===== config.mk =====
export PLATFORM = asap7
export DESIGN_NAME = ls_stream_sel_sequencer
export DESIGN_NICKNAME = d
export VERILOG_FILES = /design/src/rtl/ls_stream_sel_sequencer.sv
export SDC_FILE = /design/constraint.sdc
export NUM_CORES = 1
export LEC_CHECK = 0
export ABC_AREA = 1
export BUFFER_PORTS_ARGS = -buffer_cell BUFx2_ASAP7_75t_R
export CAP_MARGIN = 20
export CORE_UTILIZATION = 50
export CORNER = WC
export CTS_BUF_LIST = BUFx8_ASAP7_75t_R
export DETAILED_ROUTE_END_ITERATION = 7
export MAX_ROUTING_LAYER = M5
export PLACE_DENSITY = 0.76
export SLEW_MARGIN = 20
export SYNTH_ARGS = -nofsm -noshare
export SYNTH_HDL_FRONTEND = slang
export SYNTH_SLANG_ARGS = --single-unit

===== constraint.sdc =====
# times in ps, capacitances in fF
create_clock -name clk_i -period 5120 [get_ports clk_i]
set_input_delay 1024 -clock clk_i [delete_from_list [all_inputs] [get_ports clk_i]]
set_output_delay 1024 -clock clk_i [all_outputs]
set_load 1 [all_outputs]

===== src/rtl/ls_stream_sel_sequencer.sv =====
// Kernel-memory table of load/store stream selects with a step-driven address sequencer; select outputs registered.
// Latency: selects reflect the newly addressed entry on the same edge as start/step; no backpressure (step is a pulse).
// Optional STREAM_SEL_SHADOW_EN: shadow table takes writes in RUN, copied to the active table on start.
module ls_stream_sel_sequencer #(
    parameter int N_GROUPS   = 4,
    parameter int N_BANKS    = 4,
    parameter int KMEM_DEPTH = 8,
    parameter int L_SEL_W    = 2,
    parameter int S_SEL_W    = 2,
    parameter int ITER_W     = 8,
    parameter int ADDR_W     = (KMEM_DEPTH > 1) ? $clog2(KMEM_DEPTH) : 1,
    parameter int GW         = (N_GROUPS > 1) ? $clog2(N_GROUPS) : 1,
    parameter int BW         = (N_BANKS > 1) ? $clog2(N_BANKS) : 1
) (
    input  logic                                clk_i,
    input  logic                                rst_i,
    input  logic                                cfg_we_i,
    input  logic [GW-1:0]                       cfg_group_i,
    input  logic [BW-1:0]                       cfg_bank_i,
    input  logic [ADDR_W-1:0]                   cfg_addr_i,
    input  logic [L_SEL_W-1:0]                  cfg_l_sel_i,
    input  logic [S_SEL_W-1:0]                  cfg_s_sel_i,
    output logic                                cfg_err_o,
    input  logic                                start_i,
    input  logic                                abort_i,
    input  logic [ADDR_W-1:0]                   n_last_i,
    input  logic [ITER_W-1:0]                   n_iter_i,
    input  logic                                step_i,
    output logic                                busy_o,
    output logic                                done_o,
    output logic [ADDR_W-1:0]                   cur_addr_o,
    output logic [N_GROUPS*N_BANKS*L_SEL_W-1:0] l_stream_sel_o,
    output logic [N_GROUPS*N_BANKS*S_SEL_W-1:0] s_stream_sel_o
);
    localparam int NL = N_GROUPS * N_BANKS * L_SEL_W;
    localparam int NS = N_GROUPS * N_BANKS * S_SEL_W;

    typedef enum logic {IDLE, RUN} state_t;

    state_t              state;
    logic [ADDR_W-1:0]   addr, n_last;
    logic [ITER_W-1:0]   iter, n_iter_m1;
    logic [ADDR_W-1:0]   rd_addr, n_last_c;
    logic [NL-1:0]       rd_l;
    logic [NS-1:0]       rd_s;
    logic                in_range, wr_ok, start_fire;

    logic [L_SEL_W-1:0]  act_l [N_GROUPS][N_BANKS][KMEM_DEPTH];
    logic [S_SEL_W-1:0]  act_s [N_GROUPS][N_BANKS][KMEM_DEPTH];
`ifdef STREAM_SEL_SHADOW_EN
    logic [L_SEL_W-1:0]  sh_l  [N_GROUPS][N_BANKS][KMEM_DEPTH];
    logic [S_SEL_W-1:0]  sh_s  [N_GROUPS][N_BANKS][KMEM_DEPTH];
`endif

    assign in_range   = (int'(cfg_group_i) < N_GROUPS) && (int'(cfg_bank_i) < N_BANKS) &&
                        (int'(cfg_addr_i) < KMEM_DEPTH);
`ifdef STREAM_SEL_SHADOW_EN
    assign wr_ok      = cfg_we_i && in_range;
`else
    assign wr_ok      = cfg_we_i && in_range && (state == IDLE);
`endif
    assign start_fire = (state == IDLE) && start_i && !abort_i;
    assign n_last_c   = (int'(n_last_i) > KMEM_DEPTH - 1) ? ADDR_W'(KMEM_DEPTH - 1) : n_last_i;

    // Entry that the next start/step edge will display; wraps to 0 after n_last.
    always_comb begin
        rd_addr = '0;
        if (state == RUN && addr != n_last)
            rd_addr = addr + ADDR_W'(1);
        rd_l = '0;
        rd_s = '0;
        for (int g = 0; g < N_GROUPS; g++) begin
            for (int b = 0; b < N_BANKS; b++) begin
`ifdef STREAM_SEL_SHADOW_EN
                // On the start edge the active copy is not yet updated, so read the shadow directly.
                rd_l[(g*N_BANKS+b)*L_SEL_W +: L_SEL_W] = (state == IDLE) ? sh_l[g][b][rd_addr] : act_l[g][b][rd_addr];
                rd_s[(g*N_BANKS+b)*S_SEL_W +: S_SEL_W] = (state == IDLE) ? sh_s[g][b][rd_addr] : act_s[g][b][rd_addr];
`else
                rd_l[(g*N_BANKS+b)*L_SEL_W +: L_SEL_W] = act_l[g][b][rd_addr];
                rd_s[(g*N_BANKS+b)*S_SEL_W +: S_SEL_W] = act_s[g][b][rd_addr];
`endif
            end
        end
    end

    always_ff @(posedge clk_i or posedge rst_i) begin
        if (rst_i) begin
            for (int g = 0; g < N_GROUPS; g++)
                for (int b = 0; b < N_BANKS; b++)
                    for (int a = 0; a < KMEM_DEPTH; a++) begin
                        act_l[g][b][a] <= '0;
                        act_s[g][b][a] <= '0;
`ifdef STREAM_SEL_SHADOW_EN
                        sh_l[g][b][a]  <= '0;
                        sh_s[g][b][a]  <= '0;
`endif
                    end
            cfg_err_o <= 1'b0;
        end else begin
            cfg_err_o <= cfg_we_i && !wr_ok;
`ifdef STREAM_SEL_SHADOW_EN
            if (start_fire) begin
                act_l <= sh_l;
                act_s <= sh_s;
            end
            if (wr_ok) begin
                sh_l[cfg_group_i][cfg_bank_i][cfg_addr_i] <= cfg_l_sel_i;
                sh_s[cfg_group_i][cfg_bank_i][cfg_addr_i] <= cfg_s_sel_i;
            end
`else
            if (wr_ok) begin
                act_l[cfg_group_i][cfg_bank_i][cfg_addr_i] <= cfg_l_sel_i;
                act_s[cfg_group_i][cfg_bank_i][cfg_addr_i] <= cfg_s_sel_i;
            end
`endif
        end
    end

    always_ff @(posedge clk_i or posedge rst_i) begin
        if (rst_i) begin
            state          <= IDLE;
            addr           <= '0;
            iter           <= '0;
            n_last         <= '0;
            n_iter_m1      <= '0;
            busy_o         <= 1'b0;
            done_o         <= 1'b0;
            l_stream_sel_o <= '0;
            s_stream_sel_o <= '0;
        end else begin
            done_o <= 1'b0;
            case (state)
                IDLE: begin
                    if (start_fire) begin
                        state          <= RUN;
                        busy_o         <= 1'b1;
                        addr           <= '0;
                        iter           <= '0;
                        n_last         <= n_last_c;
                        n_iter_m1      <= (n_iter_i == '0) ? '0 : n_iter_i - ITER_W'(1);
                        l_stream_sel_o <= rd_l;
                        s_stream_sel_o <= rd_s;
                    end
                end
                RUN: begin
                    if (abort_i || (step_i && addr == n_last && iter == n_iter_m1)) begin
                        state          <= IDLE;
                        busy_o         <= 1'b0;
                        done_o         <= !abort_i;
                        addr           <= '0;
                        iter           <= '0;
                        l_stream_sel_o <= '0;
                        s_stream_sel_o <= '0;
                    end else if (step_i) begin
                        if (addr == n_last)
                            iter <= iter + ITER_W'(1);
                        addr           <= rd_addr;
                        l_stream_sel_o <= rd_l;
                        s_stream_sel_o <= rd_s;
                    end
                end
                default: state <= IDLE;
            endcase
        end
    end

    assign cur_addr_o = addr;

endmodule


==> Yosys cells after proc, flatten, opt, wreduce, memory -nomap -nowiden <==
Cells that the tools add are included.
{ "word_totals": {"regBits": 602, "output_inout_bits": 70, "word_cells": 437} }
{ "op_classes": {"n_addsub": 3, "magnitude_cmp": 7, "n_eq_ne": 7, "muxes": 131, "bitwise_logic": 5, "reduce_logical": 18} }
{ "ops": {"columns": ["cell", "n"], "rows": [
  ["$bwmux W256", 2],
  ["$bmux W2 S3", 32],
  ["$mux W32", 6],
  ["$mux W2", 65],
  ["$demux W64 S2", 1],
  ["$pmux W32 S2", 2],
  ["$mux W64", 1],
  ["$mux W8", 5],
  ["$demux W16 S2", 1],
  ["$mux W16", 1],
  ["$pmux W8 S2", 1],
  ["$mux W3", 4],
  ["$logic_and A1 B1 Y1", 10],
  ["$add A8 B1 Y8 const B", 1],
  ["$eq A8 B8 Y1", 1],
  ["$ge A4 B4 Y1 const B", 2],
  ["$logic_not A8 Y1", 1],
  ["$not A3 Y4", 2],
  ["$sub A8 B1 Y8 const B", 1],
  ["$demux W2 S3", 1],
  ["$ge A3 B3 Y1 const B", 2],
  ["$lt A3 B1 Y1 const B", 2],
  ["$mux W1", 6],
  ["$not A2 Y3", 2],
  ["15 further kinds", 19]
]} }

==> Logic depth before layout (Yosys ltp) <==
Gate-level depths: netlist of the first run.
{ "depth": {"word_depth": 10, "ltp_mapped": 11, "depth_no_buf": 9} }

==> Least setup slack after synthesis of the first run <==
No wires, ideal clock.
{ "synth_path": {"path_type": "input -> register", "from": "input port abort_i", "to": "register l_stream_sel_o[0]", "setup_ps": 36.8, "arrival_time_ps": 1339.0, "required_time_ps": 5083.2, "slack_ps": 3744.2, "path_stages": 10, "cell_sequence": "INVx1 -> NAND2x1 -> AND2x2 -> NOR2x1 -> INVx1 -> AOI21x1 -> BUFx4f -> BUFx3 -> OAI21x1 -> OAI21x1"} }
{ "synth_via": {"elab_chain_len": 4} }
{ "synth_lines": {"columns": ["item", "line_no", "rtl"], "rows": [
  ["from (decl)", "25", "input logic abort_i,"],
  ["$logic_not A1 Y1", "62", "assign start_fire = (state == IDLE) && start_i && !abort_i;"],
  ["$logic_and A1 B1 Y1", "62", null],
  ["$ne A2 B2 Y1 (no source line)", null, null],
  ["$reduce_and A2 Y1 (no source line)", null, null],
  ["to (signal assigned)", "141", "l_stream_sel_o <= rd_l;"],
  ["to (signal assigned)", "158", "l_stream_sel_o <= rd_l;"],
  ["to (decl)", "32", "output logic [N_GROUPS*N_BANKS*L_SEL_W-1:0] l_stream_sel_o,"]
]} }
Parallel ways exist; a longest one is shown, timed or not.
A chain may end at the register's enable or synchronous reset.

==> results of run 1 <==
## flip-flops by register name, indices dropped and copies added (netlist names)
signal,cells
act_l,256
act_s,256
busy_o,1
cfg_err_o,1
cur_addr_o,3
done_o,1
iter,8
l_stream_sel_o,32
n_iter_m1,8
n_last,3
s_stream_sel_o,32
state,1
## per-layer routing
layer / track usage (%) / up-vias / share of wire (%)
M7: - / - / 0
M6: - / 0 / 0
M5: 1.93 / 0 / 2.3
M4: 3.66 / 216 / 14
M3: 24.0 / 2325 / 49
M2: 28.8 / 18700 / 35
M1: - / 12100 / -
## final timing paths
| check | startpoint | slack [ps] | to | depth (start not counted) |
|---|---|---|---|---|
| worst max-delay path | rst_i | 3581 | n_iter_m1[7]$_DFFE_PP0P_ | 7 |
| max in group clk_i | abort_i | 3607 | l_stream_sel_o[15]$_DFFE_PP0P_ | 12 |
| worst max register to register | cur_addr_o[0]$_DFFE_PP0P_ | 4291 | s_stream_sel_o[7]$_DFFE_PP0P_ | 10 |
| min in group asynchronous | rst_i | 938 | act_l[163]$_DFFE_PP0P_ | 2 |
| worst min-delay path | n_iter_m1[4]$_DFFE_PP0P_ | 87 | n_iter_m1[4]$_DFFE_PP0P_ | 1 |
| worst min register to register | n_iter_m1[4]$_DFFE_PP0P_ | 87 | n_iter_m1[4]$_DFFE_PP0P_ | 1 |
## placed cells by master (no fill, tap or decap), types with 2 or more instances in the layout
cell type and count:
XOR2x2 8, BUFx8 88, DFFASRHQNx1 602, BUFx16f 10, OA21x2 193, BUFx4f 2, XNOR2x2 10, AND4x1 5
BUFx2 105, OR3x1 4, INVx1 441, TIEHIx1 602, INVx2 8, AND2x2 11, OAI22x1 7, NOR2x1 536
BUFx5 23, AO21x1 334, BUFx3 11, AOI21x1 70, AND3x1 110, INVx4 11, INVx3 2, OAI21x1 390
BUFx6f 4, NAND2x1 727
## where the power goes
part	internal (mW)	leakage, nW	switching (mW)
Sequential	0.0944	1400	0.00470
Clock	0.0467	312	0.0392
Combinational	0.0225	3640	0.0423
## per-stage QoR
stage	area [sq um]	hold slack, ps
floorplan	518	84.8
global placement	523	87.4
detailed placement	523	88.3
CTS	540	88.3
global route	544	91.8
finish	544	87.0
## cells by family (layout without fill, tap and decap cells)
kind of cell              Yosys count  after routing
AOI/OAI and AO/OA                 995            995
xor gates and xnor gates           20             20
buffers and inverters             617            707
DFF                               602            602
other                               1            602
and+or+nand+nor                  1394           1394
## cell type report
type / count / area [sq um] / area share (%)
Timing Repair Buffer: 157 / 15.8 / 2.90
Clock buffer: 88 / 15.4 / 2.83
Inverter: 421 / 18.8 / 3.45
Clock inverter: 41 / 2.08 / 0.383
Multi-Input combinational cell: 2409 / 229 / 42.1
Tap cell: 288 / 8.40 / 1.54
Sequential cell: 602 / 228 / 42.0
Tie cell: 602 / 26.3 / 4.84
==> impl_metrics.csv, run 1 <==
group,metric,value,unit
critical_path,end_kind,"asynchronous set/reset pin",
final_layout,post-route-util,56.0,%
cts,postCtsResizedCells,0,
cts,htreeDepth,3,
timing,drv_slew,0,
route,wl_m3,5380,um
die,io_pins,98,
placement,place_inst,4467,
final_layout,diodes,0,
cts,ctsHoldBuffers,0,
power_and_ir_drop,finalPower,0.255,mW
logic_synthesis,synthXorXnorAreaFrac,0.659,%
flow_run,maxCapViolCount,0,
final_layout,syn2layout_area_growth,10.7,%
critical_path,crit_type,"in2async",
cts,cts_setup_buffers,0,
timing,worst_slew_pin_slew,257,ps
timing,clock_skew,11.1,ps
logic_synthesis,seq_area_frac_synth,46.5,%
timing,setup_violations,0,
logic_synthesis,syn_area,491,sq um
cts,cts_buffer_depth,3,
critical_path,worst-endpoint-required,5273,ps
cts,clock_sinks,602,
die,die-area,0.00111,sq mm
critical_path,cp_slowest_stage_delay,127,ps
timing,rsz0062_at_grt,"no",
timing,tns,0,ps
placement,place_hpwl,6890,um
power_and_ir_drop,ir_drop,0.196,mV
cts,root_buffer,"BUFx8",
logic_synthesis,yosys_warnings,1,
route,wl_m2,3830,um
timing,maxSlewHeadroom,19.7,%
route,totalWireLength,11000,um
logic_synthesis,ys_seq_elements,602,
route,vias,33400,
cts,numCtsBuffers,76,
timing,period_needed,1539,ps
route,first_iter_violations,702,
cts,clock_latency,135,ps
logic_synthesis,synth_ff_type,"DFFASRHQNx1",
critical_path,crit_arrival,1691,ps
global_route,grt_usage,15.5,%
die,num_rows,115,
timing,hold_viol,0,
route,detail_route.vias_per_cell,7.25,
final_layout,fillers,5073,
logic_synthesis,synth_cells,3629,
logic_synthesis,synth-simple-area-share,24.8,%
die,die_h,33.3,um
timing,finalCritPeriodShare,30.1,%
route,first_pass_iters,4,
logic_synthesis,ys_types,26,
global_route,overflow,0,
route,wire_per_inst,2.38,um
logic_synthesis,synth_comb_area_leader,"simple AND/OR/NAND/NOR gates",
placement,port_buffers,97,
power_and_ir_drop,cellPowerDensity,469,mW/mm^2
run_status,status,"complete, no violations",
logic_synthesis,avgSynthCellArea,0.135,sq um
cts,clk_pin_slew,19,ps
logic_synthesis,ys_top_cells_by_area,"DFFASRHQNx1 (46%), NAND2x1 (13%), NOR2x1 (9.5%)",
placement,place_congestion,0.620,
route,ant_nets,0,
logic_synthesis,synth_top_area_share,46.5,%
timing,fin_ws,3581,ps
die,fp.dieW,33.3,um
critical_path,slowest_stage,"BUFx5",
global_route,grt_max_degree,90,
route,remaining_drc_errors,0,
critical_path,path_delay_family,"buffers and inverters",
die,start_util,50.6,%
logic_synthesis,yosys.area.top_type,"DFFASRHQNx1",
final_layout,finalNonFillerCells,4608,
critical_path,critPathBufInv,7,
route,wl_m4,1530,um
placement,preCtsSetupSlack,3409,ps
cts,cts_tree,"done",
final_layout,layout.nets,4297,
final_layout,drive_above_1_share,11.3,%
logic_synthesis,synthArstFlopShare,100,%
global_route,grt_pass1_wl,16800,um
logic_synthesis,ys_top_cells_by_count,"NAND2x1 (727), DFFASRHQNx1 (602), NOR2x1 (536), INVx1 (420), OAI21x1 (390)",
power_and_ir_drop,leakage,5350,nW
timing,fmax,650,MHz
critical_path,path_common_cell,"BUFx5",
die,core,971,sq um
critical_path,crit_path_cell_trace,"BUFx2, INVx4, BUFx5, BUFx5, BUFx6f, BUFx16f, BUFx5",
critical_path,path_max_fanout,73,
logic_synthesis,synthAdderAreaFrac,0,%
global_route,grt_pass1_vias,29600,
logic_synthesis,synth_compound_area_share,21.1,%
logic_synthesis,yosysMostFrequentCell,"NAND2x1",
min_path,hp-class,"reg2reg",
critical_path,start_kind,"input pin",
(Power assumes the default switching activity.)
==> run 2: changes to the inputs <==
--- a/config.mk
+++ b/config.mk
@@ -13,7 +13,7 @@
 export CTS_BUF_LIST = BUFx8_ASAP7_75t_R
 export DETAILED_ROUTE_END_ITERATION = 7
 export MAX_ROUTING_LAYER = M5
-export PLACE_DENSITY = 0.76
+export PLACE_DENSITY = 0.79
 export SLEW_MARGIN = 20
 export SYNTH_ARGS = -nofsm -noshare
 export SYNTH_HDL_FRONTEND = slang
==> constraint.sdc (replaced) <==
# times in ps, capacitances in fF
create_clock -name clk_i -period 1270 [get_ports clk_i]
set_input_delay 254 -clock clk_i [delete_from_list [all_inputs] [get_ports clk_i]]
set_output_delay 254 -clock clk_i [all_outputs]
set_load 1 [all_outputs]
==> impl_metrics.csv, run 2 (synthesized netlist as in run 1, its figures left out) <==
group,metric,value,unit
run_status,status,"complete, no violations",
cts,clock_latency,130,ps
timing,worst_slew_pin_slew,296,ps
timing,tns,0,ps
timing,setup_violations,0,
final_layout,post-route-util,56.0,%
critical_path,path_delay_family,"buffers and inverters",
global_route,grt_usage,15.6,%
global_route,grt_pass1_vias,30000,
critical_path,critPathBufInv,3,
critical_path,start_kind,"flip-flop",
route,remaining_drc_errors,0,
critical_path,end_kind,"flip-flop",
timing,finalCritPeriodShare,59.6,%
critical_path,crit_path_cell_trace,"XOR2x1, NOR2x1, AOI21x1, NAND2x1, BUFx5, INVx4, BUFx5, OAI21x1, OAI21x1, OAI21x1",
timing,rsz0062_at_grt,"no",
flow_run,maxCapViolCount,0,
cts,clk_pin_slew,22,ps
timing,period_needed,757,ps
power_and_ir_drop,ir_drop,1.01,mV
timing,fin_ws,513,ps
cts,root_buffer,"BUFx8",
final_layout,postLayoutCellArea,544,sq um
final_layout,syn2layout_area_growth,10.7,%
timing,maxSlewHeadroom,7.61,%
die,io_pins,98,
final_layout,largest_registers,"act_l (256), act_s (256)",
cts,postCtsResizedCells,0,
die,fp.dieW,33.3,um
route,totalWireLength,11100,um
route,first_pass_iters,5,
timing,clock_skew,7.97,ps
global_route,grt_max_degree,80,
critical_path,slowest_stage,"BUFx5",
critical_path,worst-endpoint-required,1365,ps
final_layout,drive_above_1_share,11.5,%
timing,fmax,1320,MHz
critical_path,crit_type,"reg2reg",
route,wl_m3,5420,um
die,die-area,0.00111,sq mm
final_layout,layout.nets,4302,
route,first_iter_violations,778,
global_route,grt_pass1_wl,17000,um
route,vias,33700,
final_layout,diodes,0,
cts,cts_tree,"done",
cts,cts_buffer_depth,3,
cts,clock_sinks,602,
final_layout,final_cell_mix,"NAND2x1 (727), DFFASRHQNx1 (602), TIEHIx1 (602)",
min_path,hp-class,"reg2reg",
cts,numCtsBuffers,77,
cts,ctsHoldBuffers,0,
cts,htreeDepth,3,
route,wl_m4,1610,um
placement,place_hpwl,7060,um
global_route,overflow,0,
power_and_ir_drop,cellPowerDensity,1900,mW/mm^2
cts,cts_setup_buffers,0,
placement,place_area,523,sq um
die,die_h,33.3,um
critical_path,path_max_fanout,43,
placement,port_buffers,97,
route,wire_per_inst,2.41,um
die,core,971,sq um
final_layout,final_common_cell,"NAND2x1",
route,wl_m2,3850,um
power_and_ir_drop,leakage,5360,nW
critical_path,cp_slowest_stage_delay,141,ps
route,ant_nets,0,
placement,place_congestion,0.648,
route,detail_route.vias_per_cell,7.32,
timing,drv_slew,0,
die,num_rows,115,
critical_path,crit_arrival,852,ps
placement,preCtsSetupSlack,483,ps
timing,hold_viol,0,
die,start_util,50.6,%
critical_path,path_common_cell,"OAI21x1",
[run 2: cell count changes in the layout (fill, tap and decap cells not counted), sizes merged]
cell and delta:
BUF +15, INV -13
[run 2: area by class of cell]
cell class                      instances  area (sq um)
Tie cell                              602          26.3
Timing Repair Buffer                  161          14.5
Multi-Input combinational cell       2409           229
Inverter                              421          18.9
Clock inverter                         28          1.33
Fill cell                            5057           427
Clock buffer                           99          17.3
Tap cell                              288          8.40
Sequential cell                       602           228
[run 2: power breakdown]
| part | internal, mW | switching [mW] | total [mW] |
|---|---|---|---|
| clock | 0.209 | 0.157 | 0.366 |
| combinational | 0.0913 | 0.172 | 0.267 |
| sequential | 0.381 | 0.0193 | 0.401 |
| total | 0.681 | 0.348 | 1.03 |
[run 2: per-stage QoR]
stage                     hold slack, ps  total power, mW  std cells
after floorplan                     84.8            0.628       4230
after global placement              87.3            0.667       4472
after detailed placement            87.9            0.670       4475
after CTS                           87.9             1.03       4602
after global routing                89.8             1.07       4610
final                               87.3             1.03       4610
[run 2: final timing paths]
check	slack, ps	depth (start not counted)	from	endpoint
max	513	10	cur_addr_o[1]$_DFFE_PP0P_	s_stream_sel_o[13]$_DFFE_PP0P_
min	87	1	n_iter_m1[5]$_DFFE_PP0P_	n_iter_m1[5]$_DFFE_PP0P_
max reg2reg	513	10	cur_addr_o[1]$_DFFE_PP0P_	s_stream_sel_o[13]$_DFFE_PP0P_
min reg2reg	87	1	n_iter_m1[5]$_DFFE_PP0P_	n_iter_m1[5]$_DFFE_PP0P_
max in group asynchronous	758	4	rst_i	act_s[220]$_DFFE_PP0P_
min in group asynchronous	158	2	rst_i	act_l[153]$_DFFE_PP0P_
[run 2: routing by layer]
layer	part of all wire, %	track usage (%)
M7	0	-
M6	0	-
M5	2.2	1.88
M4	14	3.54
M3	49	24.0
M2	35	29.5
==> run 3: changes to the inputs <==
--- a/config.mk
+++ b/config.mk
@@ -5,7 +5,7 @@
 export SDC_FILE = /design/constraint.sdc
 export NUM_CORES = 1
 export LEC_CHECK = 0
-export ABC_AREA = 1
+export ABC_AREA = 0
 export BUFFER_PORTS_ARGS = -buffer_cell BUFx2_ASAP7_75t_R
 export CAP_MARGIN = 20
 export CORE_UTILIZATION = 50
==> constraint.sdc (replaced) <==
# times in ps, capacitances in fF
create_clock -name clk_i -period 620 [get_ports clk_i]
set_input_delay 124 -clock clk_i [delete_from_list [all_inputs] [get_ports clk_i]]
set_output_delay 124 -clock clk_i [all_outputs]
set_load 1 [all_outputs]
==> impl_metrics.csv, run 3 <==
group,metric,value,unit
cts,clk_pin_slew,22,ps
placement,place_hpwl,8150,um
critical_path,timing.rr.start,"cur_addr_o[0]$_DFFE_PP0P_",
logic_synthesis,synthArstFlopShare,100,%
logic_synthesis,synth_ff_type,"DFFASRHQNx1",
critical_path,path_common_cell,"BUFx2",
min_path,hold_path_end,"n_iter_m1[0]$_DFFE_PP0P_",
global_route,overflow,0,
timing,period_needed,601,ps
power_and_ir_drop,leakage,5790,nW
flow_run,maxCapViolCount,0,
run_status,status,"complete, no violations",
critical_path,rrSetupSlack,56,ps
logic_synthesis,yosys.area.top_type,"DFFASRHQNx1",
placement,port_buffers,97,
logic_synthesis,ys_seq_elements,602,
timing,clock_skew,9.96,ps
placement,place_area,541,sq um
critical_path,crit_arrival,477,ps
min_path,hp-class,"in2reg",
critical_path,crit_type,"reg2out",
final_layout,post-route-util,55.0,%
cts,htreeDepth,3,
final_layout,final_cell_mix,"NAND2x1 (757), DFFASRHQNx1 (602), TIEHIx1 (602)",
cts,root_buffer,"BUFx8",
cts,postCtsResizedCells,0,
critical_path,critPathBufInv,4,
route,remaining_drc_errors,0,
critical_path,worst-endpoint-required,496,ps
logic_synthesis,yosysMostFrequentCell,"NAND2x1",
min_path,min-delay-start,"n_iter_i[0]",
critical_path,r2r_cells,7,
cts,clock_sinks,602,
die,die-area,0.00116,sq mm
timing,hold_viol,0,
final_layout,layout.nets,4226,
route,wire_per_inst,2.77,um
global_route,grt_usage,16.6,%
power_and_ir_drop,cellPowerDensity,4060,mW/mm^2
critical_path,cp_slowest_stage_delay,116,ps
critical_path,path_delay_family,"buffers and inverters",
critical_path,slowest_stage,"DFFASRHQNx1",
timing,finalCritPeriodShare,96.9,%
cts,ctsHoldBuffers,0,
logic_synthesis,syn_area,515,sq um
critical_path,crit_path_cell_trace,"BUFx2, INVx3, BUFx5, BUFx2",
timing,tns,0,ps
cts,cts_tree,"done",
cts,cts_setup_buffers,0,
timing,setup_violations,0,
logic_synthesis,ys_top_cells_by_count,"NAND2x1 (757), DFFASRHQNx1 (602), OA21x2 (579), BUFx2 (344), INVx1 (291)",
timing,fmax,1660,MHz
logic_synthesis,seq_area_frac_synth,44.3,%
timing,rsz0062_at_grt,"no",
timing,worst_slew_pin_slew,253,ps
final_layout,largest_registers,"act_l (256), act_s (256)",
logic_synthesis,ys_types,35,
timing,maxSlewHeadroom,20.9,%
global_route,grt_max_degree,74,
die,fp.dieW,34.1,um
die,start_util,50.5,%
route,ant_nets,0,
die,die_h,34.1,um
logic_synthesis,synth_cells,3678,
route,totalWireLength,12600,um
route,vias,37700,
final_layout,diodes,0,
logic_synthesis,yosys_warnings,1,
critical_path,r2r-end,"l_stream_sel_o[20]$_DFFE_PP0P_",
timing,hold-worst-slack,13.6,ps
final_layout,drive_above_1_share,28.0,%
cts,clock_latency,135,ps
logic_synthesis,avgSynthCellArea,0.140,sq um
min_path,worstHoldPathCells,2,
logic_synthesis,synth_top_area_share,44.3,%
global_route,grt_pass1_wl,18900,um
route,detail_route.vias_per_cell,8.29,
critical_path,end_kind,"output port",
die,core,0.00102,sq mm
logic_synthesis,ys_top_cells_by_area,"DFFASRHQNx1 (44%), NAND2x1 (13%), OA21x2 (11%)",
critical_path,start_kind,"flip-flop",
die,io_pins,98,
critical_path,path_max_fanout,42,
final_layout,syn2layout_area_growth,8.88,%
die,num_rows,118,
final_layout,postLayoutCellArea,561,sq um
timing,drv_slew,0,
cts,numCtsBuffers,77,
final_layout,final_common_cell,"NAND2x1",
route,first_pass_iters,4,
global_route,grt_pass1_vias,33100,
cts,cts_buffer_depth,3,
route,first_iter_violations,1062,
power_and_ir_drop,ir_drop,1.76,mV
placement,place_congestion,0.652,
run 3: cell count changes in the layout (fill, tap and decap cells not counted), sizes merged, moves of 80 or more:
cell   previous run  this run
AND3            110        16
AND4              5       138
AO21            334       193
INV             449       317
NOR2            536         8
OA21            193       579
OA211             0       194
OAI21           390         5
OR4               0        80
run 3: cell families (layout without fill, tap and decap cells):
| logic type | after synthesis | count (layout) | share of synthesized area (%) |
|---|---|---|---|
| DFF | 602 | 602 | 44.3 |
| AOI/OAI and AO/OA | 1184 | 1184 | 24.9 |
| and+or+nand+nor | 1194 | 1194 | 21.9 |
| buffers and inverters | 670 | 637 | 8.02 |
| other | 1 | 602 | 0.00849 |
| xor gates and xnor gates | 27 | 27 | 0.844 |
run 3: how the worst max path moves through the flow:
stage	startpoint	to	slack, ps	cells after the start
after global routing	cur_addr_o[0]$_DFFE_PP0P_	cur_addr_o[0]	6	4
after global placement	cfg_bank_i[0]	act_l[89]$_DFFE_PP0P_	75	6
after detailed placement	cfg_bank_i[0]	act_l[24]$_DFFE_PP0P_	66	6
after CTS	cur_addr_o[0]$_DFFE_PP0P_	cur_addr_o[0]	15	4
after floorplan	rst_i	act_l[0]$_DFFE_PP0P_	20	1
final	cur_addr_o[0]$_DFFE_PP0P_	cur_addr_o[0]	19	4
run 3: metrics by stage:
| stage | total power [mW] | std cells | worst slack (ps) |
|---|---|---|---|
| global placement | 1.51 | 4412 | 75.0 |
| floorplan | 1.43 | 4279 | 20.1 |
| global route | 2.33 | 4542 | 6.17 |
| finish | 2.28 | 4542 | 19.1 |
| detailed placement | 1.52 | 4412 | 66.4 |
| CTS | 2.27 | 4539 | 15.0 |
run 3: layout make-up:
type	count	area, sq um
Tap cell	296	8.63
Inverter	291	13.2
Sequential cell	602	228
Tie cell	602	26.3
Clock inverter	27	1.43
Timing Repair Buffer	219	20.0
Clock buffer	100	17.5
Fill cell	5088	460
Multi-Input combinational cell	2405	245
run 3: per-layer routing:
layer	part of all wire, %	routed length, um	GRT usage (%)	vias to the layer above
M1	-	-	-	13100
M7	0	0	-	-
M3	51	6410	26.9	3263
M5	1.9	235	1.90	0
M4	15	1910	3.13	250
M2	32	4010	30.2	21100
M6	0	0	-	0
run 3: power breakdown:
part / internal [mW] / switching (mW) / leakage (nW) / total, mW
Combinational: 0.247 / 0.324 / 3760 / 0.575
Clock: 0.433 / 0.330 / 346 / 0.763
Sequential: 0.878 / 0.0571 / 1680 / 0.937
Total: 1.56 / 0.711 / 5790 / 2.28
